## src/rtl/aud_pkg.sv

```systemverilog
// rtl/aud_pkg.sv - shared types and constants for the audio capture path
//
// Provides the recorder state encoding and the default SRAM address/sample widths.

package aud_pkg;

    localparam int AUD_ADDR_W = 20;
    localparam int AUD_DATA_W = 16;

    typedef enum logic [2:0] {
        S_IDLE     = 3'd0,
        S_WAIT_LRC = 3'd1,
        S_SKIP     = 3'd2,
        S_SHIFT    = 3'd3,
        S_WRITE    = 3'd4,
        S_PAUSE    = 3'd5
    } aud_state_t;

endpackage

```

## src/rtl/aud_if.sv

```systemverilog
// rtl/aud_if.sv - SRAM write-side bus between the recorder and the SRAM arbiter
//
// Signals:
//   sram_addr  word address of the slot being written
//   sram_data  sample to write
//   sram_we_n  active-low write strobe, one cycle per sample
// Modports: master (recorder drives), slave (arbiter observes).

interface aud_if
    import aud_pkg::*;
#(
    parameter int ADDR_W = AUD_ADDR_W,
    parameter int DATA_W = AUD_DATA_W
);
    logic [ADDR_W-1:0] sram_addr;
    logic [DATA_W-1:0] sram_data;
    logic              sram_we_n;

    modport master (
        output sram_addr,
        output sram_data,
        output sram_we_n
    );

    modport slave (
        input sram_addr,
        input sram_data,
        input sram_we_n
    );
endinterface

```

## src/rtl/aud_sync_edge.sv

```systemverilog
// rtl/aud_sync_edge.sv - two-flop synchronizer with rise/fall pulse outputs
//
// Ports:
//   i_clk, i_rst_n  system clock, asynchronous active-low reset
//   i_async         pin from another clock domain
//   o_data          synchronized level
//   o_rise, o_fall  one-cycle pulses on synchronized edges

module aud_sync_edge (
    input  logic i_clk,
    input  logic i_rst_n,
    input  logic i_async,
    output logic o_data,
    output logic o_rise,
    output logic o_fall
);
    logic r_meta;
    logic r_sync;
    logic r_prev;

    always_ff @(posedge i_clk or negedge i_rst_n) begin
        if (!i_rst_n) begin
            r_meta <= 1'b0;
            r_sync <= 1'b0;
            r_prev <= 1'b0;
        end else begin
            r_meta <= i_async;
            r_sync <= r_meta;
            r_prev <= r_sync;
        end
    end

    assign o_data = r_sync;
    assign o_rise = r_sync & ~r_prev;
    assign o_fall = ~r_sync & r_prev;

endmodule

```

## src/rtl/aud_recorder.sv

```systemverilog
// rtl/aud_recorder.sv - I2S left-channel capture into SRAM with start/pause/stop
//
// Ports:
//   i_clk, i_rst_n            system clock (>= 4x bclk), asynchronous active-low reset
//   i_start/i_pause/i_stop    one-cycle command pulses (stop > pause > start)
//   i_bclk, i_lrc, i_adcdat   codec ADC pins, asynchronous to i_clk
//   sram                      SRAM write bus (addr, data, we_n)
//   o_stop_addr               sample count of the last completed recording
//   o_busy                    recorder not idle
//   o_full                    last recording ended at MAX_ADDR

module aud_recorder
    import aud_pkg::*;
#(
    parameter int              ADDR_W   = AUD_ADDR_W,
    parameter int              DATA_W   = AUD_DATA_W,
    parameter logic [ADDR_W-1:0] MAX_ADDR = {ADDR_W{1'b1}}
) (
    input  logic              i_clk,
    input  logic              i_rst_n,
    input  logic              i_start,
    input  logic              i_pause,
    input  logic              i_stop,
    input  logic              i_bclk,
    input  logic              i_lrc,
    input  logic              i_adcdat,
    aud_if.master             sram,
    output logic [ADDR_W-1:0] o_stop_addr,
    output logic              o_busy,
    output logic              o_full
);
    localparam int CNT_W = $clog2(DATA_W);

    logic w_bclk_rise;
    logic w_lrc_fall;
    logic w_dat;
    logic w_unused_bclk_data;
    logic w_unused_bclk_fall;
    logic w_unused_lrc_data;
    logic w_unused_lrc_rise;
    logic w_unused_dat_rise;
    logic w_unused_dat_fall;

    aud_sync_edge u_sync_bclk (
        .i_clk   (i_clk),
        .i_rst_n (i_rst_n),
        .i_async (i_bclk),
        .o_data  (w_unused_bclk_data),
        .o_rise  (w_bclk_rise),
        .o_fall  (w_unused_bclk_fall)
    );

    aud_sync_edge u_sync_lrc (
        .i_clk   (i_clk),
        .i_rst_n (i_rst_n),
        .i_async (i_lrc),
        .o_data  (w_unused_lrc_data),
        .o_rise  (w_unused_lrc_rise),
        .o_fall  (w_lrc_fall)
    );

    // Data and bclk share the same synchronizer depth, so w_dat is aligned
    // with w_bclk_rise.
    aud_sync_edge u_sync_dat (
        .i_clk   (i_clk),
        .i_rst_n (i_rst_n),
        .i_async (i_adcdat),
        .o_data  (w_dat),
        .o_rise  (w_unused_dat_rise),
        .o_fall  (w_unused_dat_fall)
    );

    aud_state_t        r_state;
    aud_state_t        w_next;
    logic [ADDR_W-1:0] r_addr;
    logic [DATA_W-1:0] r_data;
    logic [DATA_W-1:0] r_shift;
    logic [CNT_W-1:0]  r_bitcnt;
    logic              r_we_n;
    logic [ADDR_W-1:0] r_stop_addr;
    logic              r_full;

    logic [ADDR_W-1:0] w_addr_inc;
    logic [ADDR_W-1:0] w_stop_val;
    logic              w_clr;
    logic              w_inc;
    logic              w_stop;
    logic              w_set_full;
    logic              w_load;
    logic              w_bit_clr;
    logic              w_shift_en;

    assign w_addr_inc = r_addr + 1'b1;

    always_comb begin
        w_next     = r_state;
        w_clr      = 1'b0;
        w_inc      = 1'b0;
        w_stop     = 1'b0;
        w_stop_val = r_addr;
        w_set_full = 1'b0;
        w_load     = 1'b0;
        w_bit_clr  = 1'b0;
        w_shift_en = 1'b0;

        case (r_state)
            S_IDLE: begin
                if (i_start) begin
                    w_next = S_WAIT_LRC;
                    w_clr  = 1'b1;
                end
            end
            S_WAIT_LRC: begin
                if (i_stop) begin
                    w_next = S_IDLE;
                    w_stop = 1'b1;
                end else if (i_pause) begin
                    w_next = S_PAUSE;
                end else if (w_lrc_fall) begin
                    w_next = S_SKIP;
                end
            end
            S_SKIP: begin
                // I2S places the MSB one bclk after the LRC edge.
                if (i_stop) begin
                    w_next = S_IDLE;
                    w_stop = 1'b1;
                end else if (i_pause) begin
                    w_next = S_PAUSE;
                end else if (w_bclk_rise) begin
                    w_next    = S_SHIFT;
                    w_bit_clr = 1'b1;
                end
            end
            S_SHIFT: begin
                if (i_stop) begin
                    w_next = S_IDLE;
                    w_stop = 1'b1;
                end else if (i_pause) begin
                    w_next = S_PAUSE;
                end else if (w_bclk_rise) begin
                    w_shift_en = 1'b1;
                    if (r_bitcnt == CNT_W'(DATA_W - 1)) begin
                        w_next = S_WRITE;
                        w_load = 1'b1;
                    end
                end
            end
            S_WRITE: begin
                // The write always commits; commands act after the increment.
                w_inc = 1'b1;
                if (w_addr_inc == MAX_ADDR) begin
                    w_next     = S_IDLE;
                    w_set_full = 1'b1;
                    w_stop     = 1'b1;
                    w_stop_val = MAX_ADDR;
                end else if (i_stop) begin
                    w_next     = S_IDLE;
                    w_stop     = 1'b1;
                    w_stop_val = w_addr_inc;
                end else if (i_pause) begin
                    w_next = S_PAUSE;
                end else begin
                    w_next = S_WAIT_LRC;
                end
            end
            S_PAUSE: begin
                if (i_stop) begin
                    w_next = S_IDLE;
                    w_stop = 1'b1;
                end else if (i_start) begin
                    w_next = S_WAIT_LRC;
                end
            end
            default: w_next = S_IDLE;
        endcase
    end

    always_ff @(posedge i_clk or negedge i_rst_n) begin
        if (!i_rst_n) begin
            r_state     <= S_IDLE;
            r_addr      <= '0;
            r_data      <= '0;
            r_shift     <= '0;
            r_bitcnt    <= '0;
            r_we_n      <= 1'b1;
            r_stop_addr <= '0;
            r_full      <= 1'b0;
        end else begin
            r_state <= w_next;
            // Strobe is low exactly for the cycle spent in S_WRITE.
            r_we_n  <= ~w_load;

            if (w_clr) begin
                r_addr <= '0;
                r_full <= 1'b0;
            end else if (w_inc) begin
                r_addr <= w_addr_inc;
            end

            if (w_set_full) r_full <= 1'b1;
            if (w_stop) r_stop_addr <= w_stop_val;

            if (w_bit_clr) begin
                r_bitcnt <= '0;
            end else if (w_shift_en) begin
                r_bitcnt <= r_bitcnt + 1'b1;
            end

            if (w_shift_en) r_shift <= {r_shift[DATA_W-2:0], w_dat};
            if (w_load) r_data <= {r_shift[DATA_W-2:0], w_dat};
        end
    end

    assign sram.sram_addr  = r_addr;
    assign sram.sram_data  = r_data;
    assign sram.sram_we_n  = r_we_n;
    assign o_stop_addr     = r_stop_addr;
    assign o_busy          = (r_state != S_IDLE);
    assign o_full          = r_full;

endmodule

```

## src/flat_wrapper.sv

```systemverilog
// flat-port wrapper written by rule: the top's interface ports become plain ports
module aud_recorder_flat import aud_pkg::*;
#(
    parameter int              ADDR_W   = AUD_ADDR_W,
    parameter int              DATA_W   = AUD_DATA_W,
    parameter logic [ADDR_W-1:0] MAX_ADDR = {ADDR_W{1'b1}}
)
  (i_clk, i_rst_n, i_start, i_pause, i_stop, i_bclk, i_lrc, i_adcdat, o_stop_addr, o_busy, o_full, sram_sram_addr, sram_sram_data, sram_sram_we_n);
  aud_if #(.ADDR_W(ADDR_W), .DATA_W(DATA_W)) sram_i ();
  input  logic i_clk;
  input  logic i_rst_n;
  input  logic i_start;
  input  logic i_pause;
  input  logic i_stop;
  input  logic i_bclk;
  input  logic i_lrc;
  input  logic i_adcdat;
  output logic [ADDR_W-1:0] o_stop_addr;
  output logic o_busy;
  output logic o_full;
  output wire logic [$bits(sram_i.sram_addr)-1:0] sram_sram_addr;
  output wire logic [$bits(sram_i.sram_data)-1:0] sram_sram_data;
  output wire logic [$bits(sram_i.sram_we_n)-1:0] sram_sram_we_n;
  assign sram_sram_addr = sram_i.sram_addr;
  assign sram_sram_data = sram_i.sram_data;
  assign sram_sram_we_n = sram_i.sram_we_n;
  aud_recorder #(.ADDR_W(ADDR_W), .DATA_W(DATA_W), .MAX_ADDR(MAX_ADDR)) u_core (.i_clk(i_clk), .i_rst_n(i_rst_n), .i_start(i_start), .i_pause(i_pause), .i_stop(i_stop), .i_bclk(i_bclk), .i_lrc(i_lrc), .i_adcdat(i_adcdat), .sram(sram_i), .o_stop_addr(o_stop_addr), .o_busy(o_busy), .o_full(o_full));
endmodule
```

## config.mk

```make
export PLATFORM = asap7
export DESIGN_NAME = aud_recorder_flat
export DESIGN_NICKNAME = d
export VERILOG_FILES = /design/src/rtl/aud_pkg.sv /design/src/rtl/aud_if.sv /design/src/rtl/aud_sync_edge.sv /design/src/rtl/aud_recorder.sv /design/src/flat_wrapper.sv
export SDC_FILE = /design/constraint.sdc
export NUM_CORES = 1
export LEC_CHECK = 0
export BUFFER_PORTS_ARGS = -buffer_cell BUFx2_ASAP7_75t_R
export CORE_MARGIN = 1.2
export CORE_UTILIZATION = 53
export CORNER = TC
export DETAILED_ROUTE_END_ITERATION = 16
export HOLD_SLACK_MARGIN = 2.0
export MAX_ROUTING_LAYER = M5
export PLACE_DENSITY = 0.89
export SYNTH_ARGS = -nofsm -noshare
export SYNTH_HDL_FRONTEND = slang
export SYNTH_SLANG_ARGS = --single-unit
```

## constraint.sdc

```tcl
# times in ps, capacitances in fF
create_clock -name i_clk -period 410 [get_ports i_clk]
set_input_delay 102.5 -clock i_clk [delete_from_list [all_inputs] [get_ports i_clk]]
set_output_delay 102.5 -clock i_clk [all_outputs]
set_load 5 [all_outputs]
```

# Word-level counts from Yosys, hierarchy flattened
# Index checks and enable logic that the tools add are counted.
[word_totals]
inputBits = 8
out_inout_bits = 59
wordCells = 84
reg_bits = 88
[classes]
eq_ne = 11
reduce_logical = 7
n_addsub = 2
muxes = 43
bitwise = 5
[ops]
columns = ["operator", "count"]
rows = [
  ["$mux 20", 5],
  ["$mux 3", 15],
  ["$add 20x1->20 const B", 1],
  ["$eq 20x20->1 const B", 1],
  ["$mux 1", 19],
  ["$pmux 3 s6", 1],
  ["$ne 4x4->1 const B", 3],
  ["$mux 4", 2],
  ["$eq 3x2->1 const B", 2],
  ["$eq 3x3->1 const B", 2],
  ["$reduce_bool 2->1", 3],
  ["$add 4x1->4 const B", 1],
  ["$eq 4x4->1 const B", 1],
  ["$ne 4x3->1 const B", 1],
  ["$reduce_and 4->1", 1],
  ["$reduce_or 4->1", 1],
  ["$eq 3x1->1 const B", 1],
  ["$logic_not 3->1", 1],
  ["$not 1->1", 3],
  ["$reduce_bool 3->1", 1],
  ["$and 1x1->1", 2],
  ["$pmux 1 s2", 1],
]

# Longest topological paths before layout
# Gate-level depths: netlist of the first run.
[depth]
word_depth = 8
depth_mapped = 10
ltp_nobuf = 7

# Cells and area by module
# A second synthesis of the first run with hierarchy kept.
[unflattened]
hier_cells = 502
area_unflattened_um2 = 73.994
[by_module_without_submodules]
columns = ["mod", "cells_per_inst", "n_inst", "area_each_um2", "seq_area_each_um2"]
rows = [
  ["aud_recorder", 478, 1, 69.357, 30.326],
  ["aud_sync_edge", 8, 3, 1.545, 1.137],
]

# Worst setup path before layout of the first run
# Ideal clock, no wire load.
[synth_timing]
kind = "reg2reg"
from = "reg u_core.r_addr[1], in the netlist u_core.sram.sram_addr[1]"
to = "reg u_core.r_stop_addr[10], in the netlist u_core.o_stop_addr[10]"
path_stages_with_launch = 11
synth_period_minus_slack_ps = 426.9
arrival_time_ps = 400.0
required_time_ps = 383.1
path_buffers = 3
setup_ps = 26.9
setup_slack_ps = -16.9
path_cell_list = "DFFASRHQNx1 > BUFx2 > OR4x1 > BUFx3 > OR3x1 > NOR2x1 > XNOR2x2 > OR5x1 > BUFx2 > AO21x1 > OAI21x1"
[synth_via]
elab_chain_cells = 4
word_cells_on_any_way = 7
cone_classes = "add/sub (1); eq/ne (1); mux (5)"
[synth_lines]
columns = ["item", "line", "source"]
rows = [
  ["start: declaration", "aud_recorder.sv:75", "logic [ADDR_W-1:0] r_addr;"],
  ["start signal: assignment", "aud_recorder.sv:198", "r_addr <= w_addr_inc;"],
  ["$add 20x1->20 *", "aud_recorder.sv:93", "assign w_addr_inc = r_addr + 1'b1;"],
  ["$eq 20x20->1 / $mux 20 (equally long branches)", "aud_recorder.sv:152, aud_recorder.sv:157", ""],
  ["$mux 1 / $mux 20 (equally long branches)", "aud_recorder.sv:152", "if (w_addr_inc == MAX_ADDR) begin"],
  ["$pmux 1 s2 / $mux 20 (equally long branches)", "aud_recorder.sv:106", "case (r_state)"],
  ["end signal: assignment", "aud_recorder.sv:202", "if (w_stop) r_stop_addr <= w_stop_val;"],
  ["end: declaration", "aud_recorder.sv:80", "logic [ADDR_W-1:0] r_stop_addr;"],
]
# Mark *: on every way between the ends. The rest lies on a longest branch, timed or not.
# A chain may end at the register's enable or synchronous reset.

# Final worst setup path of the first run
[layout_timing]
from = "reg u_core.r_addr[4], in the netlist u_core.sram.sram_addr[4]"
to = "reg u_core.r_stop_addr[8], in the netlist u_core.o_stop_addr[8]"
# Same word-level chain as after synthesis.

==> results of run 1 <==
[power breakdown]
part	leakage (nW)	total, W	internal (W)	switching [W]
logic	51.1	0.000213	0.0000828	0.000130
registers	14.0	0.000208	0.000192	0.0000165
clock network	2.18	0.000155	0.0000647	0.0000902
total	67.3	0.000576	0.000339	0.000237
[metal layers]
layer  track usage (%)  wire length (um)  share of wire, %  vias to the layer above
M7                   -                 0                 0                        -
M1                   -                 -                 -                     1871
M6                   -                 0                 0                        0
M5                3.02                42               3.2                        0
M2                19.4               458                35                     2737
M4                1.92               125               9.7                       50
M3                17.1               668                52                      331
[worst reg2reg max path: stages, from the launching register on]
cell         delay [ps]
DFFASRHQNx1          64
OR4x2                63
OR4x1                49
XNOR2x2              31
OR4x1                39
OR5x1                62
BUFx6f               35
AO21x1               30
OAI21x1               9
[placed cells by master, fill, tap and decap left out, types with 2 or more instances in the layout]
master and instances:
AO21x1 46, XNOR2x2 15, BUFx3 35, OAI22x1 2, BUFx6f 2, AOI21x1 19, BUFx4 9, INVx1 75
INVx3 2, AND3x1 36, OR4x1 14, NOR3x1 2, OAI21x1 29, AO22x1 2, INVx5 2, AND2x2 6
AND5x1 2, OA21x2 30, TIEHIx1 88, AO32x1 4, NOR2x1 10, NAND2x1 27, OR3x1 24, OR2x2 9
DFFASRHQNx1 88, OR4x2 3, OA211x2 3, BUFx2 65
[through the flow]
stage | cells | power, W
floorplan | 573 | 0.000389
CTS | 737 | 0.000570
finish | 742 | 0.000576
global placement | 721 | 0.000414
detailed placement | 721 | 0.000418
global route | 742 | 0.000596
[cells by family (layout without fill, tap and decap cells)]
group | Yosys count | count (layout) | synth area share, %
other cells | 1 | 88 | 0.0635
buf+inv | 107 | 193 | 8.56
compound gates | 138 | 138 | 21.2
simple gates | 137 | 138 | 18.2
flops | 88 | 88 | 48.5
xor+xnor | 15 | 15 | 3.50
[layout make-up]
cell class | instances | area (um2)
clock buffer | 11 | 1.30
multi-input combinational | 291 | 29.7
fill | 628 | 43.1
sequential | 88 | 33.4
tap | 82 | 2.39
clock inverter | 5 | 0.467
tie | 88 | 3.85
timing repair buffer | 102 | 8.09
inverter | 75 | 3.28
[Yosys cell counts]
cell type	n
NOR3x1	2
NAND2x2	1
OA33x2	1
BUFx4f	1
XNOR2x2	15
INVx1	75
BUFx2	27
OR2x2	9
AOI21x1	19
OAI21x1	29
OA211x2	3
AO22x1	2
TIEHIx1	1
BUFx3	3
OR5x1	1
NOR2x1	11
OR3x1	25
BUFx12f	1
DFFASRHQNx1	88
AO21x1	46
OR4x2	2
AND2x2	6
AO31x2	1
AO221x1	1
OR4x1	14
AND3x1	36
NAND2x1	27
AND4x1	1
OAI22x1	2
AND5x1	2
OA21x2	30
AO32x1	4
[how the worst max path moves through the flow]
| stage | from | to | slack (ps) | cells past startpoint |
|---|---|---|---|---|
| floorplan | u_core.sram.sram_addr[4]$_DFFE_PN0P_ | u_core.o_stop_addr[10]$_DFFE_PN0P_ | 0.3 | 9 |
| global placement | u_core.sram.sram_addr[3]$_DFFE_PN0P_ | u_core.o_stop_addr[8]$_DFFE_PN0P_ | 14 | 8 |
| detailed placement | u_core.sram.sram_addr[3]$_DFFE_PN0P_ | u_core.o_stop_addr[15]$_DFFE_PN0P_ | 5 | 8 |
| CTS | u_core.sram.sram_addr[3]$_DFFE_PN0P_ | u_core.o_stop_addr[4]$_DFFE_PN0P_ | 2 | 8 |
| global route | u_core.sram.sram_addr[4]$_DFFE_PN0P_ | u_core.o_stop_addr[8]$_DFFE_PN0P_ | 1 | 8 |
| finish | u_core.sram.sram_addr[4]$_DFFE_PN0P_ | u_core.o_stop_addr[8]$_DFFE_PN0P_ | 10 | 8 |
[registers in the layout, indices dropped and copies added, names as in the netlist, 3 cells and up]
register	count
u_core.r_state	3
u_core.sram.sram_data	16
u_core.r_shift	15
u_core.r_bitcnt	4
u_core.o_stop_addr	20
u_core.sram.sram_addr	20
[timing repair]
action                                  in CTS  in global routing
endpoints found under the setup margin       0                 19
setup buffers                                0                  4
resized for setup                            0                  1
==> results_tabular.tex, run 1 <==
\begin{tabular}{lr}
\hline
Metric & Value \\
\hline
\multicolumn{2}{l}{\textbf{STA}} \\
\quad Fin crit share & 97.4\% \\
\quad RSZ-0062 raised after global routing & no \\
\quad Highest clock rate & 2.50 GHz \\
\quad Setup violators final & 0 \\
\quad Sum of negative setup slack & 0 ps \\
\quad Smallest setup slack after layout & 10.5 ps \\
\quad Final min period & 400 ps \\
\quad Final hold vios & 0 \\
\quad Setup skew after layout & 4.02 ps \\
\quad Slew Limit Fails & 0 \\
\quad Worst-case headroom to the max-slew limit & 49.8\% \\
\quad Smallest hold slack & 34.0 ps \\
\quad Pin slew with the least headroom to its limit & 161 ps \\
\multicolumn{2}{l}{\textbf{Outcome}} \\
\quad Outcome & finished, final reports clean \\
\multicolumn{2}{l}{\textbf{Die}} \\
\quad Overall die width & 13.8 um \\
\quad Die Y-Extent & 13.8 um \\
\quad Floorplan row count & 41 \\
\quad Starting utilization of the core area & 54.8\% \\
\quad Number of top-level pins & 67 \\
\quad Overall die area & 190 um2 \\
\quad Core outline area & 126 um2 \\
\multicolumn{2}{l}{\textbf{Min path}} \\
\quad Hold\_sp & i\_lrc \\
\quad Worst hold path type & in2reg \\
\quad WHS Path Cells & 1 \\
\quad End point of the most critical hold path & u\_core.u\_sync\_lrc.r\_meta\$\_DFF\_PN0\_ \\
\multicolumn{2}{l}{\textbf{Synthesis}} \\
\quad Leading area contributor after synthesis & DFFASRHQNx1 \\
\quad Flip-flop and latch count after synthesis & 88 \\
\quad Ranking of synthesized cells by area & DFFASRHQNx1 48\%, AO21x1 5.8\%, OAI21x1 4.9\% \\
\quad Share of Yosys cell area claimed by the top area cell type & 48.5\% \\
\quad Post-synthesis sequential area ratio & 48.5\% \\
\quad Cells after Synth & 486 \\
\quad Area of the mapped netlist & 68.8 um2 \\
\quad Distinct cell type count of the synthesized netlist & 32 \\
\quad Number of warning messages in the yosys log & 1 \\
\quad Average cell area after synthesis & 0.142 um2 \\
\multicolumn{2}{l}{\textbf{Critical path}} \\
\quad Setup slack of the worst register-to-register path & 10 ps \\
\quad Capturing element type of the critical path & register \\
\quad Top cell by count, worst path & OR4x1 \\
\quad Delay-heaviest family, CP & simple AND/OR/NAND/NOR gates \\
\quad CP Class & reg2reg \\
\quad Number of buffers and inverters on the critical path & 1 \\
\quad Depth of the worst register-to-register path & 8 \\
\quad Delay of the slowest cell on the worst path & 64 ps \\
\quad Required time of the critical path & 457 ps \\
\quad Crit Reg-Reg Startpoint & u\_core.sram.sram\_addr[4]\$\_DFFE\_PN0P\_ \\
\quad Critical path arrival & 447 ps \\
\quad Critical Path, Cell by Cell & OR4x2 > OR4x1 > XNOR2x2 > OR4x1 > OR5x1 > BUFx6f > AO21x1 > OAI21x1 \\
\quad Worst reg2reg path endpoint & u\_core.o\_stop\_addr[8]\$\_DFFE\_PN0P\_ \\
\quad Slowest library cell on the worst path & DFFASRHQNx1 \\
\quad Critical path launch point type & register \\
\quad Critical-path maximum fanout & 21 \\
\multicolumn{2}{l}{\textbf{Placement}} \\
\quad Dpl cell area & 80.2 um2 \\
\quad Buffers on Ports & 66 \\
\quad Global placement routability congestion & 0.646 \\
\quad Worst Setup Slack post-DPL & 5.30 ps \\
\quad HPWL reported at the end of detailed placement & 964 um \\
\multicolumn{2}{l}{\textbf{Job}} \\
\quad Count of maximum capacitance violations & 0 \\
\multicolumn{2}{l}{\textbf{Drt}} \\
\quad Count of TritonRoute iterations in the first routing pass & 4 \\
\quad Routed Antenna Nets & 0 \\
\quad First DRT Iteration DRCs & 153 \\
\quad Vias per Instance & 6.72 \\
\quad Overall via count from detail\_route & 4989 \\
\quad Wirelength per Cell & 1.74 um \\
\quad Detailed-route DRC error count & 0 \\
\quad Post-Route WL & 1290 um \\
\multicolumn{2}{l}{\textbf{CTS}} \\
\quad Clock tree from TritonCTS & built \\
\quad Sinks on Clock Net & 88 \\
\quad Deepest level of the CTS H-tree & 3 \\
\quad Num CTS Buffers & 9 \\
\quad Clock root buffer & BUFx4 \\
\quad Clk pin slew, worst setup/hold paths & 27 ps \\
\quad Later-pin clock latency in the skew report & 65 ps \\
\quad Post-cts hold buffer count & 0 \\
\quad Maximum buffer depth of the clock tree & 2 \\
\multicolumn{2}{l}{\textbf{Cells and area}} \\
\quad Area Growth Syn to Fin & 19.8\% \\
\quad Number of antenna diodes & 0 \\
\quad Number of nets in the finished design & 663 \\
\quad Design area & 82.5 um2 \\
\quad Share of post-route cells with drive strength above 1 & 28.6\% \\
\quad Layout Utilization & 65.7\% \\
\multicolumn{2}{l}{\textbf{GRT}} \\
\quad Via count of the first global-routing pass & 4531 \\
\quad Global-route wire length before repair & 2130 um \\
\quad Total track usage & 11.0\% \\
\quad Leftover overflow at the end of global routing & 0 \\
\quad Pin count of the biggest net entering global routing & 40 \\
\multicolumn{2}{l}{\textbf{Power}} \\
\quad Max rail drop VDD & 2180 uV \\
\quad Reported leakage power & 67.3 nW \\
\quad Pwr dens & 6980 nW/um2 \\
\hline
\end{tabular}
Power figures use the tool's default switching activity.
==> run 2, diff against run 1 <==
- MAX_ROUTING_LAYER: M5 -> default
- clock period: 410 -> 340 ps (I/O delays scaled with it)
==> run 2 against run 1 <==
  * The run now ends with negative setup slack unresolved
  * Flip-flop and latch count did not move
  * Core utilization rose by 2.3 points
  * Global-route usage shrank 2.1 points
  * Clock power is 15% higher
  * Cell area increased by 3.5%
  * Clock-buffer cell count decreased by 1
  * Critical path type unchanged
==> results_tabular.tex, run 2 (same netlist as run 1, synthesis figures left out) <==
\begin{tabular}{lr}
\hline
Metric & Value \\
\hline
\multicolumn{2}{l}{\textbf{Outcome}} \\
\quad Failing checks & negative setup slack \\
\quad Outcome & complete, but fails checks \\
\multicolumn{2}{l}{\textbf{Die}} \\
\quad Core outline area & 126 um2 (unchanged) \\
\quad Number of top-level pins & 67 (unchanged) \\
\quad Overall die area & 190 um2 (unchanged) \\
\quad Die Y-Extent & 13.8 um (unchanged) \\
\quad Floorplan row count & 41 (unchanged) \\
\quad Starting utilization of the core area & 54.8\% (unchanged) \\
\quad Overall die width & 13.8 um (unchanged) \\
\multicolumn{2}{l}{\textbf{CTS}} \\
\quad Clock tree from TritonCTS & built \\
\quad Sinks on Clock Net & 88 (unchanged) \\
\quad Num CTS Buffers & 9 (unchanged) \\
\quad Deepest level of the CTS H-tree & 3 (unchanged) \\
\quad Clk pin slew, worst setup/hold paths & 30 ps (+3 ps) \\
\quad Later-pin clock latency in the skew report & 66 ps (about the same) \\
\quad Post-cts hold buffer count & 0 (unchanged) \\
\quad Maximum buffer depth of the clock tree & 2 (unchanged) \\
\quad Clock root buffer & BUFx4 \\
\multicolumn{2}{l}{\textbf{Power}} \\
\quad Pwr dens & 8250 nW/um2 (+18\%) \\
\quad Reported leakage power & 74.1 nW (+10\%) \\
\quad Max rail drop VDD & 3350 uV (+54\%) \\
\multicolumn{2}{l}{\textbf{Critical path}} \\
\quad CP Class & reg2reg \\
\quad Critical path launch point type & register \\
\quad Setup slack of the worst register-to-register path & -50 ps (-60 ps) \\
\quad Delay of the slowest cell on the worst path & 66 ps (+2 ps) \\
\quad Critical path startpoint & u\_core.sram.sram\_addr[7]\$\_DFFE\_PN0P\_ \\
\quad Crit Reg-Reg Startpoint & u\_core.sram.sram\_addr[7]\$\_DFFE\_PN0P\_ \\
\quad Critical Path, Cell by Cell & OR4x2 > OR4x1 > XNOR2x2 > OR4x1 > OR5x1 > BUFx3 > AO21x1 > OAI21x1 \\
\quad Critical-path maximum fanout & 8 (-62\%) \\
\quad Critical path arrival & 437 ps (-10 ps) \\
\quad Capturing element type of the critical path & register \\
\quad Slowest library cell on the worst path & DFFASRHQNx1 \\
\quad Top cell by count, worst path & OR4x1 \\
\quad Required time of the critical path & 387 ps (-70 ps) \\
\quad Delay-heaviest family, CP & simple AND/OR/NAND/NOR gates \\
\quad Number of buffers and inverters on the critical path & 1 (unchanged) \\
\multicolumn{2}{l}{\textbf{STA}} \\
\quad Highest clock rate & 2.57 GHz (+2.5\%) \\
\quad Fin crit share & 115\% (+17 points) \\
\quad Slew Limit Fails & 0 (unchanged) \\
\quad Smallest setup slack after layout & -49.6 ps (-60.1 ps) \\
\quad RSZ-0062 raised after global routing & yes \\
\quad Worst-case headroom to the max-slew limit & 60.8\% (+11 points) \\
\quad Setup skew after layout & 5.32 ps (+1.30 ps) \\
\quad Final hold vios & 0 (unchanged) \\
\quad Smallest hold slack & 14.4 ps (-19.6 ps) \\
\quad Setup violators final & 23 (+23) \\
\quad Final min period & 390 ps (-9.91 ps) \\
\quad Pin slew with the least headroom to its limit & 125 ps (-35.4 ps) \\
\multicolumn{2}{l}{\textbf{Placement}} \\
\quad Global placement routability congestion & 0.587 (-9.3\%) \\
\quad Cell count after placement & 749 (+3.9\%) \\
\quad Worst Setup Slack post-DPL & -61.8 ps (-67.1 ps) \\
\quad HPWL reported at the end of detailed placement & 1040 um (+8.3\%) \\
\quad Buffers on Ports & 66 (unchanged) \\
\quad Dpl cell area & 82.9 um2 (+3.3\%) \\
\multicolumn{2}{l}{\textbf{Cells and area}} \\
\quad Number of antenna diodes & 0 (unchanged) \\
\quad Layout Utilization & 68.0\% (+2.3 points) \\
\quad Final-layout fill cell count & 605 (-3.7\%) \\
\quad Highest-count cells in the layout ignoring fill and taps & 88 x DFFASRHQNx1, 88 x TIEHIx1, 75 x INVx1, 66 x BUFx2, 61 x BUFx3 \\
\quad Area Growth Syn to Fin & 24.0\% \\
\quad Number of nets in the finished design & 694 (+4.7\%) \\
\quad Design area & 85.4 um2 (+3.5\%) \\
\quad Share of post-route cells with drive strength above 1 & 32.0\% (+3.3 points) \\
\quad Post-Layout Cell Count & 773 (+4.2\%) \\
\multicolumn{2}{l}{\textbf{Drt}} \\
\quad Routed Antenna Nets & 0 (unchanged) \\
\quad Overall via count from detail\_route & 5165 (+3.5\%) \\
\quad Count of TritonRoute iterations in the first routing pass & 4 (unchanged) \\
\quad Vias per Instance & 6.68 (-0.62\%) \\
\quad Detail Route M3 WL & 733 um (+9.7\%) \\
\quad M4 wire length & 151 um (+21\%) \\
\quad First DRT Iteration DRCs & 149 (-2.6\%) \\
\quad Total routed wire length on the M2 layer & 454 um (-0.87\%) \\
\quad Post-Route WL & 1380 um (+6.7\%) \\
\quad Wirelength per Cell & 1.79 um (+2.4\%) \\
\quad Detailed-route DRC error count & 0 (unchanged) \\
\multicolumn{2}{l}{\textbf{Min path}} \\
\quad Worst hold path type & in2reg \\
\quad Hold\_sp & i\_bclk \\
\multicolumn{2}{l}{\textbf{GRT}} \\
\quad Total track usage & 8.95\% (-2.1 points) \\
\quad Via count of the first global-routing pass & 4799 (+5.9\%) \\
\quad Leftover overflow at the end of global routing & 0 (unchanged) \\
\quad Global-route wire length before repair & 2270 um (+6.4\%) \\
\quad Pin count of the biggest net entering global routing & 40 (unchanged) \\
\multicolumn{2}{l}{\textbf{Job}} \\
\quad Count of maximum capacitance violations & 0 (unchanged) \\
\hline
\end{tabular}
[run 2: per-stage QoR]
| stage | TNS [ps] | total power [W] |
|---|---|---|
| after global routing | -1107 | 0.000728 |
| after CTS | -888 | 0.000697 |
| after floorplan | -1287 | 0.000470 |
| after global placement | -1048 | 0.000512 |
| final | -959 | 0.000704 |
| after detailed placement | -1249 | 0.000518 |
[run 2: worst reg2reg max path, stage by stage (launching register included)]
cell and delay (ps):
DFFASRHQNx1 66, OR4x2 59, OR4x1 46, XNOR2x2 31, OR4x1 37, OR5x1 61
BUFx3 35, AO21x1 26, OAI21x1 9
[run 2: area by class of cell]
| type | instances | area, um2 | area share (%) |
|---|---|---|---|
| multi-input cells | 290 | 29.6 | 34.7 |
| flip-flops and latches | 88 | 33.4 | 39.1 |
| clock buffers | 10 | 0.991 | 1.16 |
| inverters | 75 | 3.28 | 3.84 |
| repair buffers | 134 | 11.2 | 13.2 |
| well taps | 82 | 2.39 | 2.80 |
| clock inverters | 6 | 0.642 | 0.751 |
| tie cells | 88 | 3.85 | 4.51 |
[run 2: worst paths after layout]
| path | to | depth (start not counted) |
|---|---|---|
| min in group asynchronous | u_core.o_stop_addr[5]$_DFFE_PN0P_ | 1 |
| max in group asynchronous | u_core.u_sync_lrc.r_prev$_DFF_PN0_ | 2 |
| worst max register to register | u_core.o_stop_addr[12]$_DFFE_PN0P_ | 8 |
| worst max-delay path | u_core.o_stop_addr[12]$_DFFE_PN0P_ | 8 |
| worst min register to register | u_core.u_sync_bclk.o_data$_DFF_PN0_ | 1 |
| worst min-delay path | u_core.u_sync_bclk.r_meta$_DFF_PN0_ | 1 |
[run 2: where the power goes]
part           internal (W)  switching (W)  total, W  leakage [nW]
Clock             0.0000622       0.000116  0.000178          1.96
Combinational      0.000112       0.000169  0.000281          58.1
Sequential         0.000231      0.0000145  0.000245          14.0
[run 2: layer usage]
metal / track usage, % / vias to the layer above / part of all wire, %
M7: 0 / - / 0
M6: 0 / 0 / 0
M5: 2.89 / 0 / 3.0
M4: 2.47 / 48 / 11
M3: 18.8 / 370 / 53
M2: 19.7 / 2817 / 33
M1: - / 1930 / -
[run 2: timing repair]
action | in CTS | in global routing
setup endpoints to repair | 23 | 23
cloned | 0 | 0
setup buffers | 4 | 4
pin swaps | 11 | 2
gates resized for setup | 1 | 1
